===== config.mk =====
export PLATFORM = ihp-sg13g2
export DESIGN_NAME = bist_controller_param
export DESIGN_NICKNAME = d
export VERILOG_FILES = /design/src/rtl/bist_controller_param.sv
export SDC_FILE = /design/constraint.sdc
export NUM_CORES = 1
export LEC_CHECK = 0
export BUFFER_PORTS_ARGS = -buffer_cell sg13g2_buf_2
export CAP_MARGIN = 20
export CORE_MARGIN = 20
export CORE_UTILIZATION = 25
export DETAILED_ROUTE_END_ITERATION = 8
export SYNTH_ARGS = -nofsm -noshare
export SYNTH_HDL_FRONTEND = slang
export SYNTH_SLANG_ARGS = --single-unit

===== constraint.sdc =====
create_clock -name clock -period 0.9 [get_ports clock]
set_clock_uncertainty 0.1 [all_clocks]
set_input_delay 0.09 -clock clock [delete_from_list [all_inputs] [get_ports clock]]
set_output_delay 0.09 -clock clock [all_outputs]
set_load 0.01 [all_outputs]

===== src/rtl/bist_controller_param.sv =====
// -----------------------------------------------------------------------------
// bist_controller_param
//
// Built-in self-test controller for a combinational CUT. The block owns the
// pattern LFSR, the response MISR and the functional/test input mux. A small
// four-state FSM runs one test of NUM_PATTERNS patterns per accepted start.
// At the end it compares the compacted signature against GOLDEN_SIG.
//
// State table
//   state     | meaning
//   S_IDLE    | waiting for start with testmode high; signature and result hold
//   S_RUN     | one pattern per cycle: MISR absorbs cut_resp, LFSR advances
//   S_COMPARE | signature is final; result registers load at this edge
//   S_DONE    | test_done pulse for one cycle, then back to idle
//
// Ports
//   clock          : single rising-edge clock
//   reset          : asynchronous, active-high
//   testmode       : 1 = BIST drives the CUT inputs
//   start          : test request, sampled in S_IDLE only
//   func_in        : functional CUT inputs
//   cut_in         : CUT inputs, testmode ? LFSR state : func_in
//   cut_resp       : CUT response
//   signature      : current MISR state
//   busy           : high in S_RUN and S_COMPARE
//   test_done      : one-cycle pulse when the result is valid
//   fault_detected : signature mismatch on the last completed test
//   pass           : signature match on the last completed test
// -----------------------------------------------------------------------------
module bist_controller_param #(
  parameter int                   PAT_W        = 3,
  parameter int                   RSP_W        = 2,
  parameter int                   SIG_W        = 4,
  parameter logic [PAT_W-1:0]     LFSR_TAPS    = 3'b110,
  parameter logic [PAT_W-1:0]     LFSR_SEED    = 3'b001,
  parameter logic [SIG_W-1:0]     MISR_TAPS    = 4'b1001,
  parameter int                   NUM_PATTERNS = 7,
  parameter logic [SIG_W-1:0]     GOLDEN_SIG   = 4'b0011
) (
  input  logic             clock,
  input  logic             reset,
  input  logic             testmode,
  input  logic             start,
  input  logic [PAT_W-1:0] func_in,
  output logic [PAT_W-1:0] cut_in,
  input  logic [RSP_W-1:0] cut_resp,
  output logic [SIG_W-1:0] signature,
  output logic             busy,
  output logic             test_done,
  output logic             fault_detected,
  output logic             pass
);

  localparam int CNT_W = $clog2(NUM_PATTERNS) + 1;
  localparam logic [CNT_W-1:0] LAST_CNT = CNT_W'(NUM_PATTERNS - 1);

  typedef enum logic [1:0] {
    S_IDLE    = 2'd0,
    S_RUN     = 2'd1,
    S_COMPARE = 2'd2,
    S_DONE    = 2'd3
  } state_t;

  state_t           state_q, state_d;
  logic [PAT_W-1:0] lfsr_q, lfsr_d;
  logic [SIG_W-1:0] misr_q, misr_d;
  logic [CNT_W-1:0] cnt_q, cnt_d;
  logic             pass_q, pass_d;
  logic             fault_q, fault_d;

  logic             lfsr_fb;
  logic [PAT_W-1:0] lfsr_next;
  logic             misr_fb;
  logic [SIG_W-1:0] misr_next;
  logic [SIG_W-1:0] resp_ext;

  // Fibonacci LFSR, shifting left with the feedback bit entering at the LSB.
  assign lfsr_fb   = ^(lfsr_q & LFSR_TAPS);
  assign lfsr_next = {lfsr_q[PAT_W-2:0], lfsr_fb};

  // MISR: same shift structure, with the response folded into the low bits.
  assign resp_ext  = SIG_W'(cut_resp);
  assign misr_fb   = ^(misr_q & MISR_TAPS);
  assign misr_next = {misr_q[SIG_W-2:0], misr_fb} ^ resp_ext;

  always_ff @(posedge clock or posedge reset) begin
    if (reset) begin
      state_q <= S_IDLE;
      lfsr_q  <= LFSR_SEED;
      misr_q  <= '0;
      cnt_q   <= '0;
      pass_q  <= 1'b0;
      fault_q <= 1'b0;
    end else begin
      state_q <= state_d;
      lfsr_q  <= lfsr_d;
      misr_q  <= misr_d;
      cnt_q   <= cnt_d;
      pass_q  <= pass_d;
      fault_q <= fault_d;
    end
  end

  always_comb begin
    state_d = state_q;
    lfsr_d  = lfsr_q;
    misr_d  = misr_q;
    cnt_d   = cnt_q;
    pass_d  = pass_q;
    fault_d = fault_q;

    // Results are only meaningful in BIST mode; leaving it clears them.
    if (!testmode) begin
      pass_d  = 1'b0;
      fault_d = 1'b0;
    end

    unique case (state_q)
      S_IDLE: begin
        if (start && testmode) begin
          lfsr_d  = LFSR_SEED;
          misr_d  = '0;
          cnt_d   = '0;
          pass_d  = 1'b0;
          fault_d = 1'b0;
          state_d = S_RUN;
        end
      end
      S_RUN: begin
        // Abort holds LFSR and MISR so the partial signature stays visible.
        if (!testmode) begin
          state_d = S_IDLE;
        end else begin
          misr_d = misr_next;
          lfsr_d = lfsr_next;
          cnt_d  = cnt_q + CNT_W'(1);
          if (cnt_q == LAST_CNT) begin
            state_d = S_COMPARE;
          end
        end
      end
      S_COMPARE: begin
        if (!testmode) begin
          state_d = S_IDLE;
        end else begin
          fault_d = (misr_q != GOLDEN_SIG);
          pass_d  = (misr_q == GOLDEN_SIG);
          state_d = S_DONE;
        end
      end
      S_DONE: begin
        state_d = S_IDLE;
      end
      default: begin
        state_d = S_IDLE;
      end
    endcase
  end

  assign cut_in         = testmode ? lfsr_q : func_in;
  assign signature      = misr_q;
  assign busy           = (state_q == S_RUN) || (state_q == S_COMPARE);
  assign test_done      = (state_q == S_DONE);
  assign pass           = pass_q;
  assign fault_detected = fault_q;

endmodule


## Word level (Yosys, flattened, before mapping)

Cells that the tools add are included.

| word-level totals | value |
|---|---|
| register bits after elaboration | 15 |
| input port bits | 9 |
| output and inout bits | 11 |
| word-level logic and storage cells | 47 |

| cells by class | value |
|---|---|
| $add $sub $neg | 1 |
| eq/ne operators | 9 |
| mux-type cells | 22 |
| bitwise gates (word level) | 1 |
| reduce and logical (&&, ||, !) cells | 8 |

Operator list:

| kind | count |
|---|---|
| one-hot mux 4 bit (2 select lines) | 2 |
| two-way mux 4 bit | 3 |
| two-way mux 3 bit | 3 |
| two-way mux 2 bit | 4 |
| one-hot mux 2 bit (4 select lines) | 1 |
| two-way mux 1 bit | 6 |
| one-hot mux 3 bit (2 select lines) | 1 |
| adder 4 x 1 -> 4 bit, second input constant | 1 |
| equality test 2 bit, second input constant | 2 |
| equality test 4 x 2 -> 1 bit, second input constant | 1 |
| equality test 4 x 3 -> 1 bit, second input constant | 1 |
| != test 2 bit, second input constant | 2 |
| != test 4 x 2 -> 1 bit, second input constant | 1 |
| one-hot mux 1 bit (2 select lines) | 2 |
| parity 4 bit | 1 |
| bitwise XOR 4 x 2 -> 4 bit | 1 |
| != test 3 bit, second input constant | 1 |
| AND reduction 3 bit | 1 |
| parity 3 bit | 1 |
| equality test 2 x 1 -> 1 bit, second input constant | 1 |
| zero test 2 bit | 1 |
| AND reduction 2 bit | 1 |
| nonzero test 2 bit | 1 |
| logical AND 1 bit | 1 |
| logical OR 1 bit | 1 |

## Longest topological paths before layout

Gate-level depths: netlist (run 1).

| logic depth | value |
|---|---|
| depth after elaboration | 4 |
| depth in mapped cells | 6 |
| gate-level depth less buffers | 4 |

## Worst setup path before layout (run 1)

OpenSTA, ideal clock, no wires.

| timing | value |
|---|---|
| path type | reg-to-reg |
| from | reg state_q[0] |
| to | reg cnt_q[2] |
| library setup time | 0.128 ns |
| arrival time | 0.677 ns |
| required time | 0.672 ns |
| slack | -0.005 ns |
| stages on the path, launching flop included | 5 |
| buffers on the path | 0 |
| clock period less this slack | 0.905 ns |
| cells stage by stage | dfrbpq_1 nor2b_2 and2_2 nand3_1 o21ai_1 |

| between the ends | value |
|---|---|
| longest elaborated chain between the ends | 3 |
| elaborated cells between the ends (all ways) | 7 |
| those cells by class | eq/ne (3); mux (1); reduce/logical (3) |

Ends and longest elaborated chain:

| item | RTL line | source |
|---|---|---|
| from (decl) | 64 | `state_t state_q, state_d;` |
| from (signal assigned) | 95 | `state_q <= state_d;` |
| equality test 2 x 1 -> 1 bit or zero test 2 bit (tied branches) | 118 | `unique case (state_q)` |
| != test 2 bit (no line) or nonzero test 2 bit (tied branches) | n/a |  |
| AND reduction 3 bit (no line) | n/a |  |
| to (signal assigned) | 98 | `cnt_q <= cnt_d;` |
| to (decl) | 67 | `logic [CNT_W-1:0] cnt_q, cnt_d;` |

Several ways; a longest one is shown, not always the timed one.
A chain may end at the register's enable or synchronous reset.

## Worst setup path in the final report (run 1)

| timing | value |
|---|---|
| from | reg state_q[1] |
| to | out busy |

| between the ends | value |
|---|---|
| longest elaborated chain between the ends | 2 |
| elaborated cells between the ends (all ways) | 3 |
| those cells by class | eq/ne (2); reduce/logical (1) |

Ends and longest elaborated chain:

| item | RTL line | source |
|---|---|---|
| equality test 2 x 1 -> 1 bit or equality test 2 bit (tied branches) | 162 | `assign busy = (state_q == S_RUN) \|\| (state_q == S_COMPARE);` |
| logical OR 1 bit * | 162 |  |
| to (decl) | 48 | `output logic busy,` |

Mark *: on every way between the ends. The rest lies on a longest branch, timed or not.

==> results of run 1 <==
Yosys cell counts (2+ instances only):
cell type / n / area [um^2]
and2_1: 3 / 27.2
nor2b_1: 5 / 45.4
mux2_1: 2 / 36.3
nand2b_1: 3 / 27.2
nor4_1: 2 / 21.8
nor2_1: 2 / 14.5
xnor2_1: 2 / 29.0
a22oi_1: 4 / 43.4
buf_2: 2 / 18.1
dfrbpq_1: 15 / 735
a21oi_1: 2 / 18.1
nand3_1: 2 / 18.1
o21ai_1: 15 / 136
inv_1: 8 / 43.5
nand2_1: 10 / 72.6
layer usage:
layer | GRT usage | up-vias | share of wire
Metal1 | - | 396 | -
Metal2 | 0.0907 | 315 | 0.55
Metal3 | 0.0612 | 0 | 0.45
Metal4 | 0 | 0 | 0
Metal5 | 0 | - | 0
cells by family (layout without fill, tap and decap cells):
logic type | Yosys count | after routing | share of synthesized area
and+or+nand+nor | 34 | 34 | 0.219
xor gates and xnor gates | 3 | 3 | 0.0309
buffers and inverters | 11 | 56 | 0.0541
DFF | 15 | 15 | 0.521
AOI/OAI and AO/OA | 22 | 22 | 0.149
muxes | 2 | 2 | 0.0257
worst min-delay path: stages:
cell and delay, ps:
buf_2 60, xor2_1 80, nand2_1 50, o21ai_1 50
what timing repair did:
action | 4_1_cts | 5_1_grt
pin swaps | 3 | 3
endpoints found under the setup margin | 11 | 17
setup buffers | 3 | 2
cloned | 0 | 0
gates resized for setup | 8 | 6
where the power goes:
group / switching, W / total (W) / internal (W)
clock: 0.000180 / 0.000412 / 0.000232
combinational: 0.000119 / 0.000234 / 0.000116
sequential: 0.0000397 / 0.00103 / 0.000991
layout by cell type (no fill, tap or decap), types with 2 or more instances in the layout:
master / instances
nand3_1: 2
mux2_1: 2
a21oi_1: 2
o21ai_1: 15
buf_8: 2
buf_2: 22
dfrbpq_2: 2
inv_1: 9
nand2_1: 7
a22oi_1: 4
xnor2_1: 2
nor2_1: 2
buf_1: 16
and2_1: 3
dfrbpq_1: 13
buf_4: 7
nor2b_1: 4
nand2b_1: 3
nor2b_2: 2
nand2_2: 3
final timing paths:
kind | start | cells past startpoint | endpoint | slack, ps
worst min-delay path | cut_resp[0] | 4 | signature[0]$_DFFE_PP0P_ | 70
min in group asynchronous | reset | 3 | lfsr_q[2]$_DFFE_PP0P_ | 240
max in group asynchronous | reset | 3 | cnt_q[1]$_DFFE_PP0P_ | 410
worst max-delay path | state_q[1]$_DFFE_PP0P_ | 5 | busy | -90
worst max register to register | state_q[1]$_DFFE_PP0P_ | 7 | cnt_q[3]$_DFFE_PP0P_ | -50
worst min register to register | signature[2]$_DFFE_PP0P_ | 2 | signature[2]$_DFFE_PP0P_ | 220
layout make-up:
cell class | count | area, um^2 | area share
flip-flops and latches | 15 | 738 | 0.392
multi-input cells | 61 | 631 | 0.335
repair buffers | 40 | 377 | 0.200
clock buffers | 7 | 87.1 | 0.0462
inverters | 8 | 43.5 | 0.0231
clock inverters | 1 | 5.44 | 0.00289
per-stage QoR:
stage	hold slack, ps	cell area (um^2)	worst slack (ps)
detailed placement	202	1680	-60.1
CTS	60.7	1850	-84.8
global route	59.9	1880	-129
global placement	203	1680	-16.0
floorplan	164	1410	29.6
finish	72.4	1880	-89.5
registers in the layout, indices dropped and copies added (netlist names):
signal,cells
cnt_q,4
signature,4
lfsr_q,3
state_q,2
fault_detected,1
pass,1
==> results.cfg, run 1 <==
[floorplanning]
taps = 0
boundaryPins = 20
fp.dieH_um = 115
die-area_um2 = 13200
start_util = 0.262
die_x_um = 115
rows = 19
placeableCoreArea_um2 = 5380

[sta]
fin_ws_ps = -89.5
worst_slew_pin_slew_ps = 221
drv_slew = 0
final.setup.tns_ps = -171
timing.final.crit_share = 1.10
setup_viol = 7
hold_viol = 0
max-slew-margin-rel = 0.912
fin_crit_ps = 990
rsz0062_at_grt = yes
fmax_mhz = 1010
drv_fanout = 0

[power_and_ir_drop]
powerDensity_nw_per_um2 = 890
ir_worst_vdd_uv = 7160
total_power_w = 0.00168
leakage_nw = 225

[drt]
num_vias = 711
ant_nets = 0
dr_wl_metal3_um = 1430
drc = 0
wl_per_cell_um = 24.0
wl_um = 3170
wl_metal2_um = 1740
dr_wl_metal4_um = 0
initialDrtViolationCount = 18
vias_per_cell = 5.39
first_pass_iters = 4

[run_status]
violations = setup timing
status = finished with violations

[finish]
fin_nets = 140
finalNonFillerCells = 132
fillers = 367
finish.utilization = 0.350
drive_gt1_frac = 0.318
area_delta_synth_final_pct = 33.6
diodes = 0

[cts]
cts_buffer_depth = 2
cts-root-buf = buf_4
cts_hold_buf = 0
cts_tree = built
cts.sinks = 15
cts.clk_slew.worst_paths_ps = 40
cts_made_buffers = 5
htreeDepth = 2
clk-insertion-delay-late_ps = 190

[place]
place_congestion = 0.565
dpl.cell_count = 119
io_buffers = 19
place_hpwl_um = 2320

[worst_setup_path]
cp_slowest_cell = dfrbpq_2
cp.arrival_ps = 800
worst-setup-path-type = reg2out
crit_fanout = 5
crit_chain = buf_2, nor2b_2, buf_8, or2_2, buf_8
required_ps = 710
cp-end-kind = primary output
cp_num_buf_inv = 3
critPathLaunchType = register
crit_top_cell = buf_8
cpPeakStageDelay_ps = 200
critPathTopFamily = buffers and inverters

[global_routing]
grt_max_degree = 9
antenna_found_initial = 0
grt_pass1_vias = 757
grt_use_total = 0.0371
grt_first_pass_wirelength_um = 4920
grt-ovfl-total = 0

[logic_synthesis]
syn_area_per_cell_um2 = 16.2
seq_area_frac_synth = 0.521
ys_seq_elements = 15
synthesis.nets = 96
yosys_warnings = 1
netlist_area_um2 = 1410
syn_inst = 87
ys_types = 25
synth_top_flop_cell = dfrbpq_1

[job]
maxCapViolations = 0

[min_path]
hp-class = in2reg
(Power assumes the default switching activity.)
==> run 2: changes to the inputs <==
Settings changed: CAP_MARGIN 20 to 40, CELL_PAD_IN_SITES_DETAIL_PLACEMENT set to 0, CELL_PAD_IN_SITES_GLOBAL_PLACEMENT set to 1, PLACE_DENSITY_LB_ADDON set to 0.1, SLEW_MARGIN set to 20.
==> run 2 against run 1 <==
  * The flow still finishes with violations (setup timing)
  * Non-clock buffer count is 7 higher
  * Wire length fell by 2.4%
  * Sequential cell count stayed put
  * Utilization increased by 1.7 points
  * Critical endpoint unchanged
==> results.cfg, run 2 (synthesis results as in run 1) <==
[cts]
cts.sinks = 15
cts_tree = built
cts_made_buffers = 5
htreeDepth = 2
cts-root-buf = buf_4
cts.clk_slew.worst_paths_ps = 40
cts_buffer_depth = 2
clk-insertion-delay-late_ps = 190

[finish]
seq_area_um2 = 738
final_common_cell = buf_2
multi_input_area_um2 = 642
fillers = 369
finish.instance_area_um2 = 1970
finish.utilization = 0.367
final_cell_mix = 28 x buf_2, 17 x buf_1, 15 x o21ai_1
fin_nets = 147
area_delta_synth_final_pct = 40.0
drive_gt1_frac = 0.367
diodes = 0

[global_routing]
grt_max_degree = 9
antenna_found_initial = 0
grt_use_total = 0.0360
grt-ovfl-total = 0
grt_busiest_layer = Metal2
grt.metal3_usage = 0.0634
grt_pass1_vias = 764
grt_first_pass_wirelength_um = 4810
grt_use_metal2 = 0.0825
grt_util_metal4 = 0

[power_and_ir_drop]
ir_worst_vdd_uv = 6430
leakage_nw = 220
powerDensity_nw_per_um2 = 857

[sta]
drv_slew = 0
fin_ws_ps = -63.0
timing.final.crit_share = 1.07
worst_slew_pin_slew_ps = 207
final.setup.tns_ps = -232
max-slew-margin-rel = 0.917
fin_crit_ps = 963
rsz0062_at_grt = yes
drv_fanout = 0
setup_viol = 12
hold_viol = 0
fmax_mhz = 1040

[worst_setup_path]
crit_fanout = 4
cpPeakStageDelay_ps = 200
crit_top_cell = buf_2
critPathTopFamily = buffers and inverters
crit_chain = buf_2, nor2b_2, buf_2, or2_2, buf_8
cp_slowest_cell = dfrbpq_2
critPathLaunchType = register
cp-end-kind = primary output
required_ps = 710
cp.arrival_ps = 770
cp_num_buf_inv = 3
worst-setup-path-type = reg2out

[floorplanning]
start_util = 0.262
fp.dieH_um = 115
taps = 0
die-area_um2 = 13200
rows = 19
placeableCoreArea_um2 = 5380
die_x_um = 115
boundaryPins = 20

[place]
placed_area_um2 = 1710
dp_slack_ps = -49.6
place_congestion = 0.480
io_buffers = 19
place_hpwl_um = 2380

[run_status]
status = finished with violations
violations = setup timing

[drt]
dr_wl_metal4_um = 6
dr_wl_metal3_um = 1430
wl_um = 3090
initialDrtViolationCount = 24
ant_nets = 0
num_vias = 739
wl_metal2_um = 1660
drc = 0
first_pass_iters = 3
vias_per_cell = 5.32
wl_per_cell_um = 22.2

[min_path]
hp-class = in2async

[job]
maxCapViolations = 0
[run 2: worst paths after layout]
path                                     startpoint                  endpoint  slack [ps]  depth (start not counted)
setup / recovery             state_q[1]$_DFFE_PP0P_                      busy         -60                          5
hold / removal                                reset            pass$_DFF_PP0_          20                          2
setup reg to reg             state_q[1]$_DFFE_PP0P_      cnt_q[2]$_DFFE_PP0P_         -30                          5
hold reg to reg            signature[2]$_DFFE_PP0P_  signature[2]$_DFFE_PP0P_         210                          2
max in group asynchronous                     reset    state_q[1]$_DFFE_PP0P_         440                          3
min in group clock                         testmode      cnt_q[0]$_DFFE_PP0P_          30                          3
[run 2: area by class of cell]
cell class | instances | area share
inverters | 8 | 0.0221
flip-flops and latches | 15 | 0.374
clock buffers | 7 | 0.0441
repair buffers | 47 | 0.232
clock inverters | 1 | 0.00276
multi-input cells | 61 | 0.325
[run 2: power by group]
group          internal, W  switching [W]
clock             0.000232       0.000180
combinational     0.000130       0.000123
sequential        0.000991      0.0000360
[run 2: what timing repair did]
item                                   in CTS  in global routing
setup buffers                               9                  0
gates cloned                                0                  0
pin swaps                                  12                  4
endpoints found under the hold margin       0                  0
hold buffers                                0                  0
setup endpoints to repair                  11                 16
resized for setup                          10                 10
[run 2: worst reg2reg max path, stage by stage, from the launching register on]
cell and delay [ps]:
dfrbpq_2 190, nand2b_1 200, buf_1 120, a21oi_1 70, o21ai_1 80, o21ai_1 40
[run 2: metal layers]
metal,up-vias,share of wire
Metal5,-,0
Metal2,324,0.54
Metal4,0,0.0019
Metal3,2,0.46
Metal1,413,-
[run 2: per-stage QoR]
step,power (W),hold WS (ps),instances
after floorplan,0.00115,164,87
after global placement,0.00126,201,122
after detailed placement,0.00126,198,122
after CTS,0.00169,20.3,139
after global routing,0.00177,31.5,139
final,0.00169,22.6,139
